--- src/rtl/clahe_hist_ram_ctrl_if.sv ---
`default_nettype none
// =============================================================================
// clahe_hist_ram_ctrl_if : pixel, histogram-stream and RAM-port bundle
// Rev 1.0
// =============================================================================
interface clahe_hist_ram_ctrl_if #(
   parameter int ADDR_W = 8,
   parameter int CNT_W  = 16
);
   logic              pix_valid;
   logic [ADDR_W-1:0] pix_data;
   logic              pix_ready;
   logic              clear_start;
   logic              rd_start;
   logic              busy;
   logic              done;
   logic              hist_valid;
   logic              hist_ready;
   logic [ADDR_W-1:0] hist_bin;
   logic [CNT_W-1:0]  hist_count;
   logic              hist_last;
   logic              ram_we;
   logic [ADDR_W-1:0] ram_waddr;
   logic [CNT_W-1:0]  ram_wdata;
   logic              ram_re;
   logic [ADDR_W-1:0] ram_raddr;
   logic [CNT_W-1:0]  ram_rdata;

   modport master (
      input  pix_valid, pix_data, clear_start, rd_start, hist_ready, ram_rdata,
      output pix_ready, busy, done, hist_valid, hist_bin, hist_count, hist_last,
             ram_we, ram_waddr, ram_wdata, ram_re, ram_raddr
   );

   modport slave (
      output pix_valid, pix_data, clear_start, rd_start, hist_ready, ram_rdata,
      input  pix_ready, busy, done, hist_valid, hist_bin, hist_count, hist_last,
             ram_we, ram_waddr, ram_wdata, ram_re, ram_raddr
   );
endinterface
`default_nettype wire

--- src/rtl/clahe_hist_ram_ctrl.sv ---
`default_nettype none
// =============================================================================
// clahe_hist_ram_ctrl : tile histogram RAM controller (accumulate/clear/readout)
// Rev 1.0
// =============================================================================
module clahe_hist_ram_ctrl #(
   parameter int ADDR_W      = 8,
   parameter int CNT_W       = 16,
   parameter int CLR_ON_READ = 0
) (
   input  logic                 clk,
   input  logic                 rst,
   clahe_hist_ram_ctrl_if.master bus
);

   localparam logic [ADDR_W-1:0] LAST_BIN = '1;
   localparam logic [CNT_W-1:0]  CNT_MAX  = '1;

   typedef enum logic [1:0] {
      ACCUM = 2'd0,
      DRAIN = 2'd1,
      CLEAR = 2'd2,
      READ  = 2'd3
   } state_t;

   state_t            state;
   logic              op_clear;
   logic              done_q;

   logic              valid_s1;
   logic [ADDR_W-1:0] addr_s1;
   logic              fwd_valid;
   logic [ADDR_W-1:0] fwd_addr;
   logic [CNT_W-1:0]  fwd_data;

   logic [ADDR_W-1:0] clr_addr;
   logic [ADDR_W-1:0] iss_addr;
   logic              iss_done;
   logic              ret_valid;
   logic [ADDR_W-1:0] ret_bin;

   logic [ADDR_W-1:0] skid_bin   [2];
   logic [CNT_W-1:0]  skid_count [2];
   logic [1:0]        skid_occ;
   logic              wr_ptr;
   logic              rd_ptr;

   logic              start_any;
   logic              pix_ready_c;
   logic              accept;
   logic [CNT_W-1:0]  base;
   logic [CNT_W-1:0]  inc;
   logic [1:0]        inflight;
   logic              issue;
   logic              out_valid;
   logic [ADDR_W-1:0] out_bin;
   logic [CNT_W-1:0]  out_count;
   logic              beat;
   logic              push;
   logic              pop;

   logic              we;
   logic [ADDR_W-1:0] waddr;
   logic [CNT_W-1:0]  wdata;
   logic              re;
   logic [ADDR_W-1:0] raddr;

   assign start_any   = bus.clear_start | bus.rd_start;
   assign pix_ready_c = (state == ACCUM) && !start_any;
   assign accept      = bus.pix_valid && pix_ready_c;

   // READ_FIRST returns stale data when the previous cycle wrote the same bin
   assign base = (fwd_valid && (fwd_addr == addr_s1)) ? fwd_data : bus.ram_rdata;
   assign inc  = (base == CNT_MAX) ? base : base + CNT_W'(1);

   assign inflight = {1'b0, ret_valid} + skid_occ;
   assign issue    = (state == READ) && !iss_done && (inflight < 2'd2);

   // Empty skid lets returning data bypass straight to the stream outputs
   assign out_valid = ret_valid || (skid_occ != 2'd0);
   assign out_bin   = (skid_occ == 2'd0) ? ret_bin : skid_bin[rd_ptr];
   assign out_count = (skid_occ == 2'd0) ? bus.ram_rdata : skid_count[rd_ptr];
   assign beat      = out_valid && bus.hist_ready;
   assign push      = ret_valid && !((skid_occ == 2'd0) && bus.hist_ready);
   assign pop       = (skid_occ != 2'd0) && bus.hist_ready;

   always_comb begin
      re    = 1'b0;
      raddr = '0;
      we    = 1'b0;
      waddr = '0;
      wdata = '0;
      if (accept) begin
         re    = 1'b1;
         raddr = bus.pix_data;
      end else if (issue) begin
         re    = 1'b1;
         raddr = iss_addr;
      end
      if (valid_s1) begin
         we    = 1'b1;
         waddr = addr_s1;
         wdata = inc;
      end else if (state == CLEAR) begin
         we    = 1'b1;
         waddr = clr_addr;
      end else if ((CLR_ON_READ != 0) && ret_valid) begin
         we    = 1'b1;
         waddr = ret_bin;
      end
   end

   assign bus.pix_ready  = pix_ready_c;
   assign bus.busy       = (state != ACCUM);
   assign bus.done       = done_q;
   assign bus.hist_valid = out_valid;
   assign bus.hist_bin   = out_bin;
   assign bus.hist_count = out_count;
   assign bus.hist_last  = out_valid && (out_bin == LAST_BIN);
   assign bus.ram_we     = we;
   assign bus.ram_waddr  = waddr;
   assign bus.ram_wdata  = wdata;
   assign bus.ram_re     = re;
   assign bus.ram_raddr  = raddr;

   always_ff @(posedge clk) begin
      if (rst) begin
         state     <= ACCUM;
         op_clear  <= 1'b0;
         done_q    <= 1'b0;
         valid_s1  <= 1'b0;
         addr_s1   <= '0;
         fwd_valid <= 1'b0;
         fwd_addr  <= '0;
         fwd_data  <= '0;
         clr_addr  <= '0;
         iss_addr  <= '0;
         iss_done  <= 1'b0;
         ret_valid <= 1'b0;
         ret_bin   <= '0;
         skid_occ  <= 2'd0;
         wr_ptr    <= 1'b0;
         rd_ptr    <= 1'b0;
      end else begin
         done_q    <= 1'b0;
         valid_s1  <= accept;
         fwd_valid <= valid_s1;
         ret_valid <= issue;
         if (accept) begin
            addr_s1 <= bus.pix_data;
         end
         if (valid_s1) begin
            fwd_addr <= addr_s1;
            fwd_data <= inc;
         end
         if (issue) begin
            ret_bin <= iss_addr;
         end

         if (push) begin
            skid_bin[wr_ptr]   <= ret_bin;
            skid_count[wr_ptr] <= bus.ram_rdata;
            wr_ptr             <= ~wr_ptr;
         end
         if (pop) begin
            rd_ptr <= ~rd_ptr;
         end
         case ({push, pop})
            2'b10:   skid_occ <= skid_occ + 2'd1;
            2'b01:   skid_occ <= skid_occ - 2'd1;
            default: skid_occ <= skid_occ;
         endcase

         case (state)
            ACCUM: begin
               if (start_any) begin
                  state    <= DRAIN;
                  op_clear <= bus.clear_start;
               end
            end
            DRAIN: begin
               state    <= op_clear ? CLEAR : READ;
               clr_addr <= '0;
               iss_addr <= '0;
               iss_done <= 1'b0;
            end
            CLEAR: begin
               clr_addr <= clr_addr + ADDR_W'(1);
               if (clr_addr == LAST_BIN) begin
                  state  <= ACCUM;
                  done_q <= 1'b1;
               end
            end
            READ: begin
               if (issue) begin
                  iss_addr <= iss_addr + ADDR_W'(1);
                  if (iss_addr == LAST_BIN) begin
                     iss_done <= 1'b1;
                  end
               end
               if (beat && (out_bin == LAST_BIN)) begin
                  state  <= ACCUM;
                  done_q <= 1'b1;
               end
            end
            default: state <= ACCUM;
         endcase
      end
   end

endmodule
`default_nettype wire

--- src/flat_wrapper.sv ---
// flat-port wrapper written by rule: the top's interface ports become plain ports
module clahe_hist_ram_ctrl_flat 
#(
   parameter int ADDR_W      = 8,
   parameter int CNT_W       = 16,
   parameter int CLR_ON_READ = 0
)
  (clk, rst, bus_pix_valid, bus_pix_data, bus_clear_start, bus_rd_start, bus_hist_ready, bus_ram_rdata, bus_pix_ready, bus_busy, bus_done, bus_hist_valid, bus_hist_bin, bus_hist_count, bus_hist_last, bus_ram_we, bus_ram_waddr, bus_ram_wdata, bus_ram_re, bus_ram_raddr);
  clahe_hist_ram_ctrl_if #(.ADDR_W(ADDR_W), .CNT_W(CNT_W)) bus_i ();
  input  logic clk;
  input  logic rst;
  input wire logic [$bits(bus_i.pix_valid)-1:0] bus_pix_valid;
  input wire logic [$bits(bus_i.pix_data)-1:0] bus_pix_data;
  input wire logic [$bits(bus_i.clear_start)-1:0] bus_clear_start;
  input wire logic [$bits(bus_i.rd_start)-1:0] bus_rd_start;
  input wire logic [$bits(bus_i.hist_ready)-1:0] bus_hist_ready;
  input wire logic [$bits(bus_i.ram_rdata)-1:0] bus_ram_rdata;
  output wire logic [$bits(bus_i.pix_ready)-1:0] bus_pix_ready;
  output wire logic [$bits(bus_i.busy)-1:0] bus_busy;
  output wire logic [$bits(bus_i.done)-1:0] bus_done;
  output wire logic [$bits(bus_i.hist_valid)-1:0] bus_hist_valid;
  output wire logic [$bits(bus_i.hist_bin)-1:0] bus_hist_bin;
  output wire logic [$bits(bus_i.hist_count)-1:0] bus_hist_count;
  output wire logic [$bits(bus_i.hist_last)-1:0] bus_hist_last;
  output wire logic [$bits(bus_i.ram_we)-1:0] bus_ram_we;
  output wire logic [$bits(bus_i.ram_waddr)-1:0] bus_ram_waddr;
  output wire logic [$bits(bus_i.ram_wdata)-1:0] bus_ram_wdata;
  output wire logic [$bits(bus_i.ram_re)-1:0] bus_ram_re;
  output wire logic [$bits(bus_i.ram_raddr)-1:0] bus_ram_raddr;
  assign bus_i.pix_valid = bus_pix_valid;
  assign bus_i.pix_data = bus_pix_data;
  assign bus_i.clear_start = bus_clear_start;
  assign bus_i.rd_start = bus_rd_start;
  assign bus_i.hist_ready = bus_hist_ready;
  assign bus_i.ram_rdata = bus_ram_rdata;
  assign bus_pix_ready = bus_i.pix_ready;
  assign bus_busy = bus_i.busy;
  assign bus_done = bus_i.done;
  assign bus_hist_valid = bus_i.hist_valid;
  assign bus_hist_bin = bus_i.hist_bin;
  assign bus_hist_count = bus_i.hist_count;
  assign bus_hist_last = bus_i.hist_last;
  assign bus_ram_we = bus_i.ram_we;
  assign bus_ram_waddr = bus_i.ram_waddr;
  assign bus_ram_wdata = bus_i.ram_wdata;
  assign bus_ram_re = bus_i.ram_re;
  assign bus_ram_raddr = bus_i.ram_raddr;
  clahe_hist_ram_ctrl #(.ADDR_W(ADDR_W), .CNT_W(CNT_W), .CLR_ON_READ(CLR_ON_READ)) u_core (.clk(clk), .rst(rst), .bus(bus_i));
endmodule
--- config.mk ---
export PLATFORM = asap7
export DESIGN_NAME = clahe_hist_ram_ctrl_flat
export DESIGN_NICKNAME = d
export VERILOG_FILES = /design/src/rtl/clahe_hist_ram_ctrl_if.sv /design/src/rtl/clahe_hist_ram_ctrl.sv /design/src/flat_wrapper.sv
export SDC_FILE = /design/constraint.sdc
export NUM_CORES = 1
export LEC_CHECK = 0
export ABC_AREA = 1
export BUFFER_PORTS_ARGS = -buffer_cell BUFx2_ASAP7_75t_R
export CAP_MARGIN = 10
export CORE_MARGIN = 1.2
export CORE_UTILIZATION = 45
export CORNER = BC
export DETAILED_ROUTE_END_ITERATION = 7
export MAX_ROUTING_LAYER = M5
export PLACE_DENSITY = 0.72
export SETUP_SLACK_MARGIN = 20.0
export SLEW_MARGIN = 10
export SYNTH_ARGS = -nofsm -noshare
export SYNTH_HDL_FRONTEND = slang
export SYNTH_SLANG_ARGS = --single-unit
--- constraint.sdc ---
# times in ps, capacitances in fF
create_clock -name clk -period 315 [get_ports clk]
set_input_delay 31.5 -clock clk [delete_from_list [all_inputs] [get_ports clk]]
set_output_delay 31.5 -clock clk [all_outputs]
set_load 0.5 [all_outputs]
# Word-level counts from Yosys, hierarchy flattened
# Memories as Yosys holds them, arrays and structs flattened. A register that Yosys moved wholly into a read port is not among the register bits.
# Cells that the tools add are included.
# word_totals
ff_bits	68
latchBits	0
ramBits	48
romBits	0
inputBits	30
out_inout_bits	63
word_cells	104
n_memories	2
# memory_table
memory	depth	word_bits	read_ports	rd_ports_with_merged_regs	wr	line_no	source
u_core.skid_count	2	16	1	1	1	clahe_hist_ram_ctrl.sv:43	logic [CNT_W-1:0] skid_count [2];
u_core.skid_bin	2	8	1	1	1	clahe_hist_ram_ctrl.sv:42	logic [ADDR_W-1:0] skid_bin [2];
# classes
n_addsub	6
multipliers	0
n_div	0
order_cmp	1
eq_ne	15
shift	0
mux	35
bitwise_logic	3
n_reduce_logical	26
# op_table
cell	n
$mux 16	4
$mux 8	6
$pmux 8 s2	2
$eq 8x8->1 const B	3
$add 16x1->16 const B	1
$add 8x1->8 const B	2
$eq 16x16->1 const B	1
$mux 1	16
$logic_and 1x1->1	11
$reduce_bool 2->1	5
$eq 8x8->1	1
$pmux 2 s4	1
$eq 2x2->1 const B	3
$mux 2	3
$ne 2x2->1 const B	3
$reduce_and 3->1	2
$eq 2x1->1 const B	2
$logic_not 2->1	2
$ne 2x1->1 const B	2
$pmux 1 s2	2
$pmux 2 s2	1
$reduce_and 2->1	2
$logic_not 1->1	3
$add 1x2->2	1
other kinds (6)	7

# Logic depth before layout (Yosys ltp)
# depth
ltp_word	7
mapped_depth	15
mapped_depth_nobuf	14

# Worst setup path after synthesis
# OpenSTA, ideal clock, no wires.
# synth_timing
kind	reg2out
from	reg u_core.addr_s1[0]
to	out bus_ram_wdata[8]
arrival_ps	248.1
required_time_ps	283.5
path_slack_ps	35.4
stages_incl_launch_ff	14
path_buffers	1
path_cell_list	DFFHQNx1 -> XOR2x2 -> NOR2x2 -> INVx2 -> NOR2x2 -> BUFx6f -> NAND3x1 -> NAND2x1 -> NAND2x2 -> NOR2x2 -> NAND2x1 -> XNOR2x2 -> OAI21x1 -> INVx2
# synth_via
elab_chain_cells	6
word_cells_on_any_way	7
classes_between	1 x add/sub; 2 x eq/ne; 3 x mux; 1 x reduce/logical
# synth_rtl
element	line_no	source
from (decl)	clahe_hist_ram_ctrl.sv:31	logic [ADDR_W-1:0] addr_s1;
from (signal assigned)	clahe_hist_ram_ctrl.sv:150	addr_s1 <= bus.pix_data;
$eq 8x8->1 *	clahe_hist_ram_ctrl.sv:73	assign base = (fwd_valid && (fwd_addr == addr_s1)) ? fwd_data : bus.ram_rdata;
$logic_and 1x1->1 *	clahe_hist_ram_ctrl.sv:73	
$mux 16 *	clahe_hist_ram_ctrl.sv:73	
$add 16x1->16 or $eq 16x16->1 (tied branches)	clahe_hist_ram_ctrl.sv:74	assign inc = (base == CNT_MAX) ? base : base + CNT_W'(1);
$mux 16 *	clahe_hist_ram_ctrl.sv:74	
$mux 16 *	clahe_hist_ram_ctrl.sv:100	if (valid_s1) begin
to (decl)	flat_wrapper.sv:27	output wire logic [$bits(bus_i.ram_wdata)-1:0] bus_ram_wdata;
# Every way passes the cells marked *; elsewhere a longest branch is shown, timed or not.

# Worst setup path in the final report
# layout_timing
from	reg u_core.addr_s1[0]
to	out bus_ram_wdata[7]
# Same word-level chain as after synthesis.

==> results.md <==
- DIE AREA: 304.9 sq um
- Comb pwr share: 22.6%
- Clock sinks: 117
- Nets: 1,027
- Mapped Area: 102.1 sq um
- Drt total wl: 2145 microns
- Mean Syn Cell Area: 0.1243 sq um
- Share of the synthesized area in the top cell type: 33.42%
- Layout area overhead: 22.28%
- Max FO, Critical Path: 5
- Iter 0 DRT Violations: 143
- Total GRT Usage: 11.21%
- Power per cell area: 14,820 mW/mm^2
- Share of cells above drive strength 1: 38.63%
- Slew Limit Fails: 0
- Pin count of the biggest net entering global routing: 36
- Critical Path RT: 284 ps
- Dominant cell type by area after synthesis: DFFHQNx1
- GR Util M4: 2.504%
- Final period utilization: 116.0%
- Ant. Diodes: 0
- Switch Pwr: 497.2 uW
- CP Launch Type: register
- Final worst setup slack: -50.29 ps
- Residual DRC: 0
- Clock buffer depth: 2
- Outcome: complete, but fails checks
- Slew HR: 61.00%
- Top-count cell post-synth: DFFHQNx1
- Routed vias: 7,372
- Prevailing post-synth register cell: DFFHQNx1
- Final Setup Violations: 16
- Placement row count: 55
- Placer Congestion: 0.6092
- Crit Path Class: reg2out
- Syn Nets: 851
- DRT antenna net count: 0
- PortBufs: 92
- P_leak: 85.56 nW
- Sw Ratio: 26.88%
- Worst vdd ir: 0.004920 V
- Clk pwr share: 37.7%
- Hold Vio Cnt, Final: 0
- Least-Margin Pin Slew: 124.8 ps
- MaxCap Viol Count: 0
- Top cells by area, synth: DFFHQNx1 (33%), NAND2x1 (9.5%), NOR2x1 (8.7%)
- M3 Usage GRT: 17.03%
- Ports: 93
- Setup Skew: 6.082 ps
- Die Height: 17.46 microns
- Post-Place Cell Area: 110.9 sq um
- Pre-Repair DR Iteration Count: 3
- GR Layer Usage M2: 20.20%
- GRT Residual Overflow: 0
- Clock Latency Late Sink: 63 ps
- Post-layout instance area: 124.8 sq um
- Ys async rst share: 0%
- Internal cell power: 1.353 mW
- Clk root buf: BUFx4
- Vias per cell: 6.600
- Cells after synthesis: 821
- CTS tree: done
- WP data arrival: 334 ps
- Unique cell type count in the Yosys netlist: 38
- Starting Density: 45.79%
- Vias in the first global route: 6,849
- Failing checks: negative setup slack
- Sequential share of power: 39.7%
- F_max: 2738 MHz
- Seq/Total Area, Yosys: 33.42%
- CTS clock-pin slew for the worst setup and hold paths: 11 ps
- Synth warn: 1
- Crit end category: primary output
- Die width: 17.46 microns
- Top Usage Layer GRT: M2
- Post-synth top cells: DFFHQNx1 (117), NAND2x1 (111), NOR2x1 (101), INVx1 (83), OAI21x1 (69)
- H-tree levels: 4
- CTS Buf Count: 17
- #FFs+latches synth: 117
- Hpwl dp: 1508 microns
- DR WL/cell: 1.920 microns
- RSZ-0062 raised after global routing: true
- Final core utilization: 55.99%
- Core region area: 222.9 sq um
- First-pass GRT wire length: 3363 microns
- Crit path time final: 365.3 ps
- Hold crit path type: in2reg
[critical path: stages (launching register included)]
cell,delay (ps)
DFFHQNx1,41
XOR2x2,30
NOR2x2,12
INVx2,9
NOR2x2,16
BUFx6f,20
NAND2x2,17
OAI21x1,12
BUFx3,16
NAND2x1,8
NOR2x1,9
NAND2x1,17
XOR2x2,29
OAI21x1,10
INVx2,8
BUFx2,13
[cell usage in the layout, fill, tap and decap left out, types with 8 or more instances in the layout]
cell,Yosys,final
AND2x2,10,10
AND3x1,22,22
AO21x1,66,63
AOI21x1,37,37
BUFx10,0,16
BUFx2,36,117
BUFx3,3,74
DFFHQNx1,117,112
INVx1,83,79
INVx2,5,8
NAND2x1,111,107
NAND2x2,11,18
NAND3x1,16,14
NOR2x1,101,100
NOR2x2,7,8
OA21x2,44,44
OA22x2,23,23
OAI21x1,69,69
XOR2x2,15,15
[per-stage QoR]
stage	TNS, ps	setup slack (ps)	hold slack (ps)	cells	power (mW)
after floorplan	0	35.39	35.08	821	1.062
after global placement	0	4.161	40.76	1005	1.123
after detailed placement	0	2.987	40.98	1005	1.125
after CTS	-656.9	-47.27	0.7736	1095	1.842
after global routing	-894.2	-61.93	0.2602	1117	1.897
final	-696.1	-50.29	2.778	1117	1.850
[flip-flops by register name (all words and copies together) (netlist names), 2 cells and up, named ones only]
signal             flops
u_core.skid_count     32
u_core.fwd_data       16
u_core.skid_bin       16
u_core.addr_s1         8
u_core.clr_addr        8
u_core.fwd_addr        8
u_core.iss_addr        8
u_core.ret_bin         8
u_core.skid_occ        2
u_core.state           2
[worst paths after layout]
check                     startpoint                        to  slack [ps]  cells after the start
hold reg to reg   u_core.iss_addr[3]        u_core.iss_addr[3]          41                      1
setup / recovery   u_core.addr_s1[0]          bus_ram_wdata[7]         -50                     15
hold / removal     bus_ram_rdata[15]  u_core.skid_count[0][15]           3                      3
setup reg to reg   u_core.addr_s1[0]       u_core.fwd_data[11]          21                     16
[cell families (layout without fill, tap and decap cells)]
| logic type | Yosys count | in the layout | synth area share (%) |
|---|---|---|---|
| compound gates | 249 | 249 | 26.77 |
| xor+xnor | 21 | 21 | 3.328 |
| buf+inv | 137 | 320 | 7.913 |
| flops | 117 | 117 | 33.42 |
| simple gates | 297 | 300 | 28.57 |
[timing repair]
action	CTS	global route
endpoints found under the setup margin	32	35
hold buffers	31	4
setup buffers	26	16
gates resized for setup	39	15
hold endpoints to repair	43	4
cloned	4	2
pin swaps	29	27
[routing by layer]
metal	up-vias	share of wire (%)	wire, microns
M4	50	7.5	160
M1	3020	-	-
M6	0	0	0
M7	-	0	0
M2	3975	41	889
M5	0	2.4	52
M3	327	49	1043
[area by class of cell]
| cell class | count | area, sq um |
|---|---|---|
| timing repair inverter | 1 | 0.08748 |
| multi-input combinational | 570 | 60.94 |
| fill | 1136 | 98.11 |
| clock buffer | 29 | 5.380 |
| tap | 110 | 3.208 |
| sequential | 117 | 34.19 |
| timing repair buffer | 199 | 16.72 |
| inverter | 91 | 4.287 |
[power by group through the flow]
stage | sequential, mW | combinational, mW | clock [mW]
floorplan | 0.745 | 0.317 | 0
global placement | 0.749 | 0.374 | 0
detailed placement | 0.750 | 0.375 | 0
CTS | 0.734 | 0.406 | 0.701
global route | 0.738 | 0.438 | 0.721
finish | 0.734 | 0.418 | 0.698
Power figures use the tool's default switching activity.
